--- config.mk ---
export PLATFORM = asap7
export DESIGN_NAME = rf_wb_arbiter
export DESIGN_NICKNAME = d
export VERILOG_FILES = /design/src/rtl/rv_pkg.sv /design/src/rtl/rr_arbiter.sv /design/src/rtl/rf_wb_arbiter.sv
export SDC_FILE = /design/constraint.sdc
export NUM_CORES = 1
export LEC_CHECK = 0
export ABC_CLOCK_PERIOD_IN_PS = 650
export BUFFER_PORTS_ARGS = -buffer_cell BUFx2_ASAP7_75t_R
export CAP_MARGIN = 10
export CELL_PAD_IN_SITES_DETAIL_PLACEMENT = 1
export CELL_PAD_IN_SITES_GLOBAL_PLACEMENT = 2
export CORE_MARGIN = 1.2
export CORE_UTILIZATION = 34
export CORNER = TC
export DETAILED_ROUTE_END_ITERATION = 7
export HOLD_SLACK_MARGIN = 6.0
export PLACE_DENSITY = 0.88
export SYNTH_ARGS = -nofsm -noshare
export SYNTH_HDL_FRONTEND = slang
export SYNTH_SLANG_ARGS = --single-unit
--- constraint.sdc ---
# times in ps, capacitances in fF
create_clock -name clk -period 650 [get_ports clk]
set_input_delay 65 -clock clk [delete_from_list [all_inputs] [get_ports clk]]
set_output_delay 65 -clock clk [all_outputs]
set_load 1 [all_outputs]
--- src/rtl/rv_pkg.sv ---
// Shared register-file constants and writeback requester indices.
package rv_pkg;
  localparam int REG_ADDR_W   = 5;
  localparam int NUM_REGS     = 32;
  localparam int XLEN_DEFAULT = 32;

  localparam int WB_SRC_ALU = 0;
  localparam int WB_SRC_LSU = 1;
  localparam int WB_SRC_MDU = 2;
endpackage

--- src/rtl/rr_arbiter.sv ---
// Round-robin arbiter: one-hot grant to the first request at or after the pointer.
module rr_arbiter #(
  parameter int NUM_REQ = 3
) (
  input  logic               clk,
  input  logic               rst_n,
  input  logic [NUM_REQ-1:0] req,
  output logic [NUM_REQ-1:0] grant
);
  localparam int PW = (NUM_REQ > 1) ? $clog2(NUM_REQ) : 1;

  logic [PW-1:0] ptr;
  logic [PW-1:0] ptr_nxt;
  logic          found;

  always_comb begin
    grant   = '0;
    ptr_nxt = ptr;
    found   = 1'b0;
    for (int off = 0; off < NUM_REQ; off++) begin
      int idx;
      idx = (int'(ptr) + off) % NUM_REQ;
      if (!found && req[idx]) begin
        found      = 1'b1;
        grant[idx] = 1'b1;
        ptr_nxt    = PW'((idx + 1) % NUM_REQ);
      end
    end
  end

  always_ff @(posedge clk or negedge rst_n) begin
    if (!rst_n) ptr <= '0;
    else        ptr <= ptr_nxt;
  end
endmodule

--- src/rtl/rf_wb_arbiter.sv ---
// Register-file write-port owner: round-robin writeback arbitration plus a pending-write
// scoreboard for issue stalls. Define WB_FWD_EN to add write-cycle forwarding outputs.
module rf_wb_arbiter
  import rv_pkg::*;
#(
  parameter int NUM_REQ = 3,
  parameter int XLEN    = XLEN_DEFAULT
) (
  input  logic                         clk,
  input  logic                         rst_n,
  input  logic [NUM_REQ-1:0]           req_valid,
  output logic [NUM_REQ-1:0]           req_ready,
  input  logic [REG_ADDR_W*NUM_REQ-1:0] req_rd,
  input  logic [XLEN*NUM_REQ-1:0]      req_data,
  input  logic                         issue_valid,
  input  logic [REG_ADDR_W-1:0]        issue_rd,
  input  logic [REG_ADDR_W-1:0]        issue_rs1,
  input  logic [REG_ADDR_W-1:0]        issue_rs2,
  output logic                         issue_stall,
  output logic                         rf_wr_en,
  output logic [REG_ADDR_W-1:0]        rf_wr_addr,
  output logic [XLEN-1:0]              rf_wr_data,
  output logic [NUM_REGS-1:0]          busy_vec
`ifdef WB_FWD_EN
  ,
  output logic                         fwd_rs1_hit,
  output logic                         fwd_rs2_hit,
  output logic [XLEN-1:0]              fwd_data
`endif
);
  logic [NUM_REQ-1:0]    grant;
  logic                  any_grant;
  logic [REG_ADDR_W-1:0] sel_rd;
  logic [XLEN-1:0]       sel_data;
  logic [NUM_REGS-1:0]   busy_nxt;
  logic                  sb_set;
  logic                  hit1;
  logic                  hit2;

  rr_arbiter #(.NUM_REQ(NUM_REQ)) u_rr (
    .clk   (clk),
    .rst_n (rst_n),
    .req   (req_valid),
    .grant (grant)
  );

  assign req_ready = grant;
  assign any_grant = |grant;

  always_comb begin
    sel_rd   = '0;
    sel_data = '0;
    for (int i = 0; i < NUM_REQ; i++) begin
      if (grant[i]) begin
        sel_rd   = req_rd[REG_ADDR_W*i +: REG_ADDR_W];
        sel_data = req_data[XLEN*i +: XLEN];
      end
    end
  end

  always_ff @(posedge clk or negedge rst_n) begin
    if (!rst_n) begin
      rf_wr_en   <= 1'b0;
      rf_wr_addr <= '0;
      rf_wr_data <= '0;
    end else begin
      rf_wr_en <= any_grant && (sel_rd != '0);
      if (any_grant) begin
        rf_wr_addr <= sel_rd;
        rf_wr_data <= sel_data;
      end
    end
  end

`ifdef WB_FWD_EN
  assign hit1        = rf_wr_en && (rf_wr_addr == issue_rs1) && (issue_rs1 != '0);
  assign hit2        = rf_wr_en && (rf_wr_addr == issue_rs2) && (issue_rs2 != '0);
  assign fwd_rs1_hit = hit1;
  assign fwd_rs2_hit = hit2;
  assign fwd_data    = rf_wr_data;
`else
  assign hit1 = 1'b0;
  assign hit2 = 1'b0;
`endif

  // busy_vec[0] is held at zero, so x0 sources and destinations never stall.
  assign issue_stall = issue_valid &&
                       ((busy_vec[issue_rs1] && !hit1) ||
                        (busy_vec[issue_rs2] && !hit2) ||
                        busy_vec[issue_rd]);

  assign sb_set = issue_valid && !issue_stall && (issue_rd != '0);

  // Clear first, then set, so a new writer issued on its predecessor's commit edge stays pending.
  always_comb begin
    busy_nxt = busy_vec;
    if (rf_wr_en) busy_nxt[rf_wr_addr] = 1'b0;
    if (sb_set)   busy_nxt[issue_rd]   = 1'b1;
    busy_nxt[0] = 1'b0;
  end

  always_ff @(posedge clk or negedge rst_n) begin
    if (!rst_n) busy_vec <= '0;
    else        busy_vec <= busy_nxt;
  end
endmodule

==> results of run 1 <==
-- cell type report --
type                    count  area (um^2)  share of cell area
flip-flops and latches     71        26.91              0.2825
multi-input cells         387        41.23              0.4327
clock inverters             3       0.2770            0.002907
well taps                 108        3.149             0.03305
clock buffers              13        1.575             0.01653
repair buffers            207        15.13              0.1588
tie cells                  72        3.149             0.03305
inverters                  88        3.849             0.04040
-- cells in the final DEF (no fill, tap or decap), types with 32 or more instances in the layout --
cell type and instances:
TIEHIx1 71, NAND2x1 36, OA211x2 33, DFFASRHQNx1 71
BUFx2 205, AO222x2 37, INVx1 88, AOI21x1 32
OR3x1 47, AO21x1 50, AND4x1 32, OA21x2 37
-- power breakdown --
part | total [mW] | switching (mW) | internal [mW] | leakage, nW
Clock | 0.0949 | 0.0482 | 0.0467 | 2.33
Sequential | 0.163 | 0.0283 | 0.134 | 11.7
Combinational | 0.196 | 0.100 | 0.0954 | 51.9
-- how the worst max path moves through the flow --
stage,to,slack [ps],cells after the start
2_1_floorplan,issue_stall,287,10
3_3_place_gp,issue_stall,214,8
3_5_place_dp,issue_stall,204,8
4_1_cts,issue_stall,192,9
5_1_grt,issue_stall,176,9
6_report,issue_stall,192,9
-- cells by family after synthesis --
kind of cell / count (synthesis) / synth area share
compound gates: 206 / 0.3225
flops: 71 / 0.3521
simple gates: 180 / 0.2151
buf+inv: 141 / 0.1074
other cells: 2 / 0.001144
fa+ha+maj: 1 / 0.001717
-- stage by stage --
stage / instance area [um^2] / power (mW) / worst slack, ps
6_report: 95.28 / 0.4531 / 192.4
5_1_grt: 95.28 / 0.4710 / 176.1
4_1_cts: 95.28 / 0.4551 / 192.4
3_5_place_dp: 93.43 / 0.3615 / 204.4
3_3_place_gp: 93.43 / 0.3583 / 214.1
2_1_floorplan: 79.50 / 0.2984 / 286.6
-- worst min-delay path, stage by stage --
cell and delay [ps]:
BUFx2 21, MAJx2 26, OAI22x1 9
-- routing by layer --
layer	GRT usage	vias up	share of wire
M1	-	2588	-
M7	0	-	0
M5	0.02170	0	0.026
M6	0	0	0
M3	0.1750	549	0.44
M4	0.06142	58	0.15
M2	0.2164	3926	0.38
-- state kept, by name, indices dropped and copies added, names as in the netlist --
register,cells
busy_vec,31
rf_wr_addr,5
rf_wr_data,32
rf_wr_en,1
u_rr.ptr,2
==> flow_summary.toml, run 1 <==
[status]
status = "finished clean"

[drt]
m2Wirelength_um = 941
antenna_left = 0
wl_m4_um = 371
finalWirelength_um = 2454
drc = 0
via_count = 7121
via_per_inst = 7.504
m3_length_um = 1076
avgRoutedWirePerCell_um = 2.586
dr.pass1.iters = 4
drt_first_iter_violations = 127

[die]
initial_core_util = 0.3518
pin_count = 206
die_w_um = 17.39
dieArea_um2 = 302.6
core-area_um2 = 217.3
rows = 54
die_y_um = 17.39

[layout]
fin_util = 0.4385
diodes = 0
fillers = 1496
drive_above_1_share = 0.4245
layout.nets = 968
area_delta_synth_final_pct = 24.64
final_cells = 949

[run]
max_cap_viol_count = 0

[timing]
slew_violations = 0
clock.fmax_mhz = 2185
slew_headroom = 0.1562
finalCriticalPeriod_ps = 457.6
max_slew.worst_pin.slew_ps = 270.0
setup_tns_ps = 0
rsz0062_at_grt = "no"
finalSetupViolations = 0
hold_viol = 0
hold_slack_ps = 41.04
min_period_over_period = 0.7040
skew_ps = 4.154

[clock_tree]
cts_resized = 0
clkTransAtPathRegs_ps = 24
cts_setup_buffers = 0
cts_buffer_depth = 2
holdBufCountCts = 0
cts_root_buf = "BUFx4"
numCtsBuffers = 9
cts_tree = "done"
insertion_delay_ps = 64
cts.sinks = 71
htree_levels = 3

[power_and_ir_drop]
p_leak_nw = 65.87
powerDensity_nw_per_um2 = 4756
ir_drop_mv = 0.9975

[min_path]
min_path_type = "primary input to flip-flop"
min_from = "req_valid[0]"
hold_depth = 3
min_to = "u_rr.ptr[1]$_DFFE_PN0P_"

[placement]
dp.cells = 933
dpl.hpwl_um = 1935
portBuffers = 204
place_congestion = 0.5682

[grt]
gr-total-overflow = 0
grtUsageTotal = 0.09627
grt_max_degree = 72
grt_pass1_vias = 6664
grt_pass1_wl_um = 3699

[setup_path]
cp-start-kind = "flip-flop"
end_kind = "primary output"
rr_worst_depth = 7
critPathLaunch = "busy_vec[6]$_DFF_PN0_"
required_ps = 585
arrival_ps = 393
critPathBufInv = 2
path_delay_family = "simple AND/OR/NAND/NOR gates"
rrSetupSlack_ps = 282
crit_path_cell_trace = "AND2x2, AO21x1, AND3x1, OR4x1, AO21x1, AND3x1, BUFx3, AOI21x1, BUFx2"
path_class = "flip-flop to primary output"
crit_fanout = 32
r2r-end = "busy_vec[9]$_DFF_PN0_"
critPathMaxStageDelay_ps = 88
r2r_start = "busy_vec[3]$_DFF_PN0_"
cpMaxStageDelayCell = "DFFASRHQNx1"

[yosys]
synthCells = 601
synth_top_area_frac = 0.3521
synth-seq-cells = 71
ys.flop_type = "DFFASRHQNx1"
ys_top_cells_by_area = "DFFASRHQNx1 35%, AO222x2 8.5%, AO21x1 5.7%"
syn-cell-area_um2 = 76.44
ys_top_cells_by_count = "88 x INVx1, 71 x DFFASRHQNx1, 50 x AO21x1, 47 x OR3x1, 41 x BUFx2"
yosysTopAreaCell = "DFFASRHQNx1"
synth-async-reset-ratio = 1.000
avgSynthCellArea_um2 = 0.1272
yosysMostFrequentCell = "INVx1"
yosys_warnings = 1
seq_area_frac_synth = 0.3521
synth_cell_types = 35
No activity file was read; power rests on OpenSTA's default activity.
==> run 2, diff against run 1 <==
--- a/config.mk
+++ b/config.mk
@@ -5,17 +5,17 @@
 export SDC_FILE = /design/constraint.sdc
 export NUM_CORES = 1
 export LEC_CHECK = 0
-export ABC_CLOCK_PERIOD_IN_PS = 650
+export ABC_CLOCK_PERIOD_IN_PS = 450
 export BUFFER_PORTS_ARGS = -buffer_cell BUFx2_ASAP7_75t_R
 export CAP_MARGIN = 10
 export CELL_PAD_IN_SITES_DETAIL_PLACEMENT = 1
 export CELL_PAD_IN_SITES_GLOBAL_PLACEMENT = 2
 export CORE_MARGIN = 1.2
-export CORE_UTILIZATION = 34
+export CORE_UTILIZATION = 32
 export CORNER = TC
 export DETAILED_ROUTE_END_ITERATION = 7
 export HOLD_SLACK_MARGIN = 6.0
-export PLACE_DENSITY = 0.88
+export PLACE_DENSITY = 0.84
 export SYNTH_ARGS = -nofsm -noshare
 export SYNTH_HDL_FRONTEND = slang
 export SYNTH_SLANG_ARGS = --single-unit
==> constraint.sdc (replaced) <==
# times in ps, capacitances in fF
create_clock -name clk -period 450 [get_ports clk]
set_input_delay 45 -clock clk [delete_from_list [all_inputs] [get_ports clk]]
set_output_delay 45 -clock clk [all_outputs]
set_load 1 [all_outputs]
==> run 2 against run 1 <==
  * Non-clock buffer count increased by 6
  * First-iteration DRC count is 39% higher
  * Die area rose by 5.4%
  * Worst setup slack worse by 160 ps
  * Sequential share of layout area down 0.21 points
  * Largest power group unchanged
==> flow_summary.toml, run 2 (synthesis results as in run 1) <==
[placement]
portBuffers = 204
place_congestion = 0.5542
dpl.hpwl_um = 1912
dp.cells = 943

[drt]
drc = 0
antenna_left = 0
wl_m4_um = 336
drt_first_iter_violations = 177
via_count = 7154
via_per_inst = 7.460
dr.pass1.iters = 4
m3_length_um = 1068
finalWirelength_um = 2471
avgRoutedWirePerCell_um = 2.577
m2Wirelength_um = 975

[die]
dieArea_um2 = 318.8
die_y_um = 17.86
core-area_um2 = 232.7
initial_core_util = 0.3285
pin_count = 206
die_w_um = 17.86
rows = 56

[setup_path]
required_ps = 405
cp-start-kind = "flip-flop"
end_kind = "primary output"
arrival_ps = 373
path_class = "flip-flop to primary output"
crit_fanout = 16

[clock_tree]
cts_buffer_depth = 2
cts.sinks = 71
cts_tree = "done"
holdBufCountCts = 0
cts_root_buf = "BUFx4"
clkTransAtPathRegs_ps = 23
htree_levels = 3
insertion_delay_ps = 63
numCtsBuffers = 9
cts_setup_buffers = 0
cts_resized = 0

[timing]
finalCriticalPeriod_ps = 417.8
hold_viol = 0
min_period_over_period = 0.9285
max_slew.worst_pin.slew_ps = 183.9
slew_violations = 0
slew_headroom = 0.4253
clock.fmax_mhz = 2393
skew_ps = 3.835
finalSetupViolations = 0
setup_tns_ps = 0
rsz0062_at_grt = "no"

[layout]
top_regs = "rf_wr_data x32, busy_vec x31, rf_wr_addr x5"
final_common_cell = "BUFx2"
regMostFlops = "rf_wr_data"
diodes = 0
mostFrequentLayoutCells = "205 x BUFx2, 88 x INVx1, 71 x DFFASRHQNx1, 71 x TIEHIx1, 50 x AO21x1"
final_cells = 959
layout.nets = 975
fillers = 1575
drive_above_1_share = 0.4274
largest_reg_flops = 32
area_delta_synth_final_pct = 25.60
fin_util = 0.4126

[grt]
grt_max_degree = 41
grt_use_m3 = 0.1599
grtUsageTotal = 0.09033
grt.busiest_layer = "M2"
grt_pass1_vias = 6613
m2_usage = 0.2089
grt_pass1_wl_um = 3689
gr-total-overflow = 0
m4_usage = 0.04975

[power_and_ir_drop]
p_comb_frac = 0.438
powerDensity_nw_per_um2 = 6778
switchingPower_mw = 0.2511
swShare = 0.3859
clock_power_share = 0.202
ir_drop_mv = 1.519
intPower_mw = 0.3995
pwr-share-seq = 0.360
p_leak_nw = 66.76

[run]
max_cap_viol_count = 0

[min_path]
min_path_type = "primary input to flip-flop"

[status]
status = "finished clean"
## run 2: worst max-delay path, stage by stage, from the launching register on
cell	delay, ps
DFFASRHQNx1	87
NAND2x1	13
OA211x2	37
OA211x2	32
AOI211x1	22
AND4x2	68
AOI21x1	20
BUFx2	25
## run 2: metal layers
layer / vias to the layer above / share of wire
M7: - / 0
M3: 484 / 0.43
M6: 0 / 0
M4: 74 / 0.14
M1: 2604 / -
M5: 0 / 0.036
M2: 3992 / 0.39
## run 2: layout make-up
type	count	area, um^2	area share
Timing Repair Buffer	213	15.78	0.1643
Sequential cell	71	26.91	0.2803
Tap cell	112	3.266	0.03402
Inverter	88	3.849	0.04009
Clock inverter	2	0.1458	0.001519
Tie cell	72	3.149	0.03280
Multi-Input combinational cell	388	41.33	0.4305
Clock buffer	13	1.575	0.01640
## run 2: through the flow
step	hold WS [ps]	worst slack, ps	power (mW)	area, um^2
floorplan	23.84	126.6	0.4310	79.50
global placement	61.12	45.83	0.5221	94.19
detailed placement	62.14	41.85	0.5239	94.19
CTS	6.552	7.269	0.6534	95.91
global route	7.123	16.61	0.6783	96.01
finish	10.01	32.15	0.6507	96.01
## run 2: power by group through the flow
stage | Sequential (mW) | Combinational (mW) | Clock, mW
final | 0.234 | 0.285 | 0.132
after floorplan | 0.229 | 0.202 | 0
after detailed placement | 0.238 | 0.286 | 0
after global routing | 0.237 | 0.302 | 0.140
after CTS | 0.234 | 0.286 | 0.133
after global placement | 0.238 | 0.284 | 0
## run 2: worst paths after layout
check | cells past startpoint | slack (ps) | endpoint | from
worst max register to register | 7 | 85 | busy_vec[31]$_DFF_PN0_ | busy_vec[14]$_DFF_PN0_
min in group asynchronous | 1 | 13 | rf_wr_data[30]$_DFFE_PN0P_ | rst_n
worst min-delay path | 3 | 10 | u_rr.ptr[1]$_DFFE_PN0P_ | req_valid[1]
worst max-delay path | 7 | 32 | issue_stall | busy_vec[14]$_DFF_PN0_
worst min register to register | 1 | 62 | u_rr.ptr[1]$_DFFE_PN0P_ | u_rr.ptr[1]$_DFFE_PN0P_
max in group asynchronous | 2 | 332 | rf_wr_data[11]$_DFFE_PN0P_ | rst_n
==> run 3, diff against run 2 <==
--- a/config.mk
+++ b/config.mk
@@ -11,11 +11,13 @@
 export CELL_PAD_IN_SITES_DETAIL_PLACEMENT = 1
 export CELL_PAD_IN_SITES_GLOBAL_PLACEMENT = 2
 export CORE_MARGIN = 1.2
-export CORE_UTILIZATION = 32
+export CORE_UTILIZATION = 33
 export CORNER = TC
 export DETAILED_ROUTE_END_ITERATION = 7
 export HOLD_SLACK_MARGIN = 6.0
-export PLACE_DENSITY = 0.84
+export PLACE_DENSITY = 0.83
 export SYNTH_ARGS = -nofsm -noshare
 export SYNTH_HDL_FRONTEND = slang
+export SYNTH_HIERARCHICAL = 1
+export SYNTH_MINIMUM_KEEP_SIZE = 0
 export SYNTH_SLANG_ARGS = --single-unit
==> run 3 against run 2 <==
  * Clock-buffer cell count fell by 1
  * Combinational power grew 57%
  * Design area is 7.4% higher
  * Critical endpoint unchanged
  * Worst setup slack improved by 21 ps
  * Largest cell class unchanged
  * Global-route usage increased by 0.40 points
  * Area after synthesis rose by 7.9%
  * Critical path depth stayed put
  * First-iteration DRC count fell by 15%
  * Cell count increased by 2.1%
  * Total power up 38%
  * Clock skew up 1.6 ps
  * Routed wire length increased by 4.7%
==> flow_summary.toml, run 3 <==
[timing]
min_period_over_period = 0.8821
finalSetupViolations = 0
max_slew.worst_pin.slew_ps = 207.8
hold_slack_ps = 6.995
slew_headroom = 0.3508
slew_violations = 0
setup_tns_ps = 0
skew_ps = 5.432
setup_slack_ps = 53.06
rsz0062_at_grt = "no"
finalCriticalPeriod_ps = 396.9
clock.fmax_mhz = 2519
hold_viol = 0

[setup_path]
crit_fanout = 5
critPathMaxStageDelay_ps = 89
cp-start-kind = "flip-flop"
arrival_ps = 352
cpMaxStageDelayCell = "DFFASRHQNx1"
required_ps = 405
path_class = "flip-flop to primary output"
end_kind = "primary output"
crit_path_cell_trace = "AND2x2, AO21x1, OR5x1, AND5x1, AND5x2, AOI21x1, BUFx2"

[status]
status = "finished clean"

[die]
die_y_um = 18.21
initial_core_util = 0.3409
pin_count = 206
core-area_um2 = 241.8
dieArea_um2 = 331.5
die_w_um = 18.21
rows = 57

[clock_tree]
htree_levels = 3
cts_resized = 0
cts_tree = "done"
clkTransAtPathRegs_ps = 28
insertion_delay_ps = 65
numCtsBuffers = 9
cts.sinks = 71
cts_root_buf = "BUFx4"
cts_buffer_depth = 2

[drt]
m3_length_um = 1180
dr.pass1.iters = 5
drt_first_iter_violations = 151
avgRoutedWirePerCell_um = 2.641
finalWirelength_um = 2586
via_count = 7219
drc = 0
wl_m4_um = 267
via_per_inst = 7.374
antenna_left = 0
m2Wirelength_um = 940

[yosys]
synth-async-reset-ratio = 1.000
avgSynthCellArea_um2 = 0.1365
ys.flop_type = "DFFASRHQNx1"
ys_top_cells_by_area = "DFFASRHQNx1 33%, OA22x2 11%, AO31x2 8.8%"
yosys_warnings = 33
yosysTopAreaCell = "DFFASRHQNx1"
synth-seq-cells = 71
syn-cell-area_um2 = 82.45
synth_cell_types = 36
ys_top_cells_by_count = "88 x INVx1, 71 x DFFASRHQNx1, 63 x OA22x2, 39 x NAND2x1, 39 x OA21x2"
synthCells = 604
seq_area_frac_synth = 0.3264
yosysMostFrequentCell = "INVx1"
synth_top_area_frac = 0.3264

[placement]
post-place-ws_ps = 68.32
dp.cells = 958
place_congestion = 0.5735
dpl.hpwl_um = 2044
portBuffers = 204

[layout]
top_regs = "rf_wr_data x32, busy_vec x31, rf_wr_addr x5"
final_common_cell = "BUFx2"
mostFrequentLayoutCells = "210 x BUFx2, 88 x INVx1, 71 x DFFASRHQNx1, 71 x TIEHIx1, 63 x OA22x2"
final_cells = 979
multi_input_area_um2 = 47.12
regMostFlops = "rf_wr_data"
area_delta_synth_final_pct = 25.06
largest_reg_flops = 32
drive_above_1_share = 0.5098
layout.nets = 992
fillers = 1629
regArea_um2 = 26.91
diodes = 0

[power_and_ir_drop]
p_total_mw = 0.8977
p_leak_nw = 71.84
ir_drop_mv = 2.227
powerDensity_nw_per_um2 = 8706

[min_path]
min_path_type = "primary input to asynchronous set/reset pin"

[grt]
grt_pass1_wl_um = 3874
grtUsageTotal = 0.09435
grt_max_degree = 44
grt_pass1_vias = 6940
gr-total-overflow = 0

[run]
max_cap_viol_count = 0
## run 3: cell types whose count changed in the layout (fill, tap and decap cells not counted), moves of 4 or more
cell / before / now
AO21x1: 50 / 22
BUFx2: 205 / 210
OA22x2: 0 / 63
AND3x1: 25 / 36
OR3x1: 47 / 6
OAI21x1: 1 / 15
AO31x2: 0 / 31
AO222x2: 37 / 2
AND4x1: 33 / 9
OR5x1: 0 / 4
AND2x2: 19 / 26
## run 3: cell type report
class / count / share of cell area
multi-input cells: 393 / 0.4570
flip-flops and latches: 71 / 0.2610
repair buffers: 222 / 0.1605
inverters: 91 / 0.03903
well taps: 114 / 0.03224
tie cells: 72 / 0.03054
clock buffers: 12 / 0.01357
clock inverters: 4 / 0.006080
## run 3: layer usage
metal | up-vias | track usage | share of wire
M7 | - | 0 | 0
M5 | 0 | 0.04554 | 0.077
M1 | 2611 | - | -
M3 | 465 | 0.1785 | 0.46
M2 | 3998 | 0.2018 | 0.36
M6 | 0 | 0 | 0
M4 | 145 | 0.03898 | 0.10
## run 3: metrics by stage
stage	area [um^2]	util
3_3_place_gp	100.7	0.4165
3_5_place_dp	100.7	0.4165
4_1_cts	103.1	0.4264
6_report	103.1	0.4264
2_1_floorplan	85.47	-
5_1_grt	103.1	0.4264
## run 3: cells by family after synthesis
kind of cell / count (synthesis) / synth area share
AOI/OAI and AO/OA: 248 / 0.4087
adders and majority gates: 1 / 0.001592
buffers and inverters: 137 / 0.1004
DFF: 71 / 0.3264
other: 3 / 0.001592
and+or+nand+nor: 144 / 0.1613
## run 3: path summary, 6_finish.rpt
kind / endpoint / cells after the start / slack, ps / from
setup / recovery: issue_stall / 7 / 53 / busy_vec[14]$_DFF_PN0_
hold / removal: rf_wr_data[4]$_DFFE_PN0P_ / 1 / 7 / rst_n
setup reg to reg: rf_wr_data[20]$_DFFE_PN0P_ / 8 / 79 / u_rr/ptr[1]$_DFFE_PN0P_
hold reg to reg: rf_wr_addr[0]$_DFFE_PN0P_ / 1 / 62 / rf_wr_addr[0]$_DFFE_PN0P_
max in group asynchronous: busy_vec[6]$_DFF_PN0_ / 2 / 315 / rst_n
min in group clk: u_rr/ptr[0]$_DFFE_PN0P_ / 2 / 11 / req_valid[0]
## run 3: worst max-delay path, delay by kind of cell, from the launching register on
kind | cells | cell delay [ps]
simple gates | 4 | 138
flops | 1 | 89
compound gates | 2 | 37
buf+inv | 1 | 23
## run 3: where the power goes
part           internal, mW  switching [mW]
Sequential            0.245          0.0691
Clock                0.0623          0.0742
Combinational         0.221           0.225
Total                 0.529           0.369
## run 3: repair_timing
| action | in CTS | in global routing |
|---|---|---|
| hold endpoints to repair | 6 | 0 |
| setup buffers | 0 | 0 |
| hold buffers | 5 | 0 |
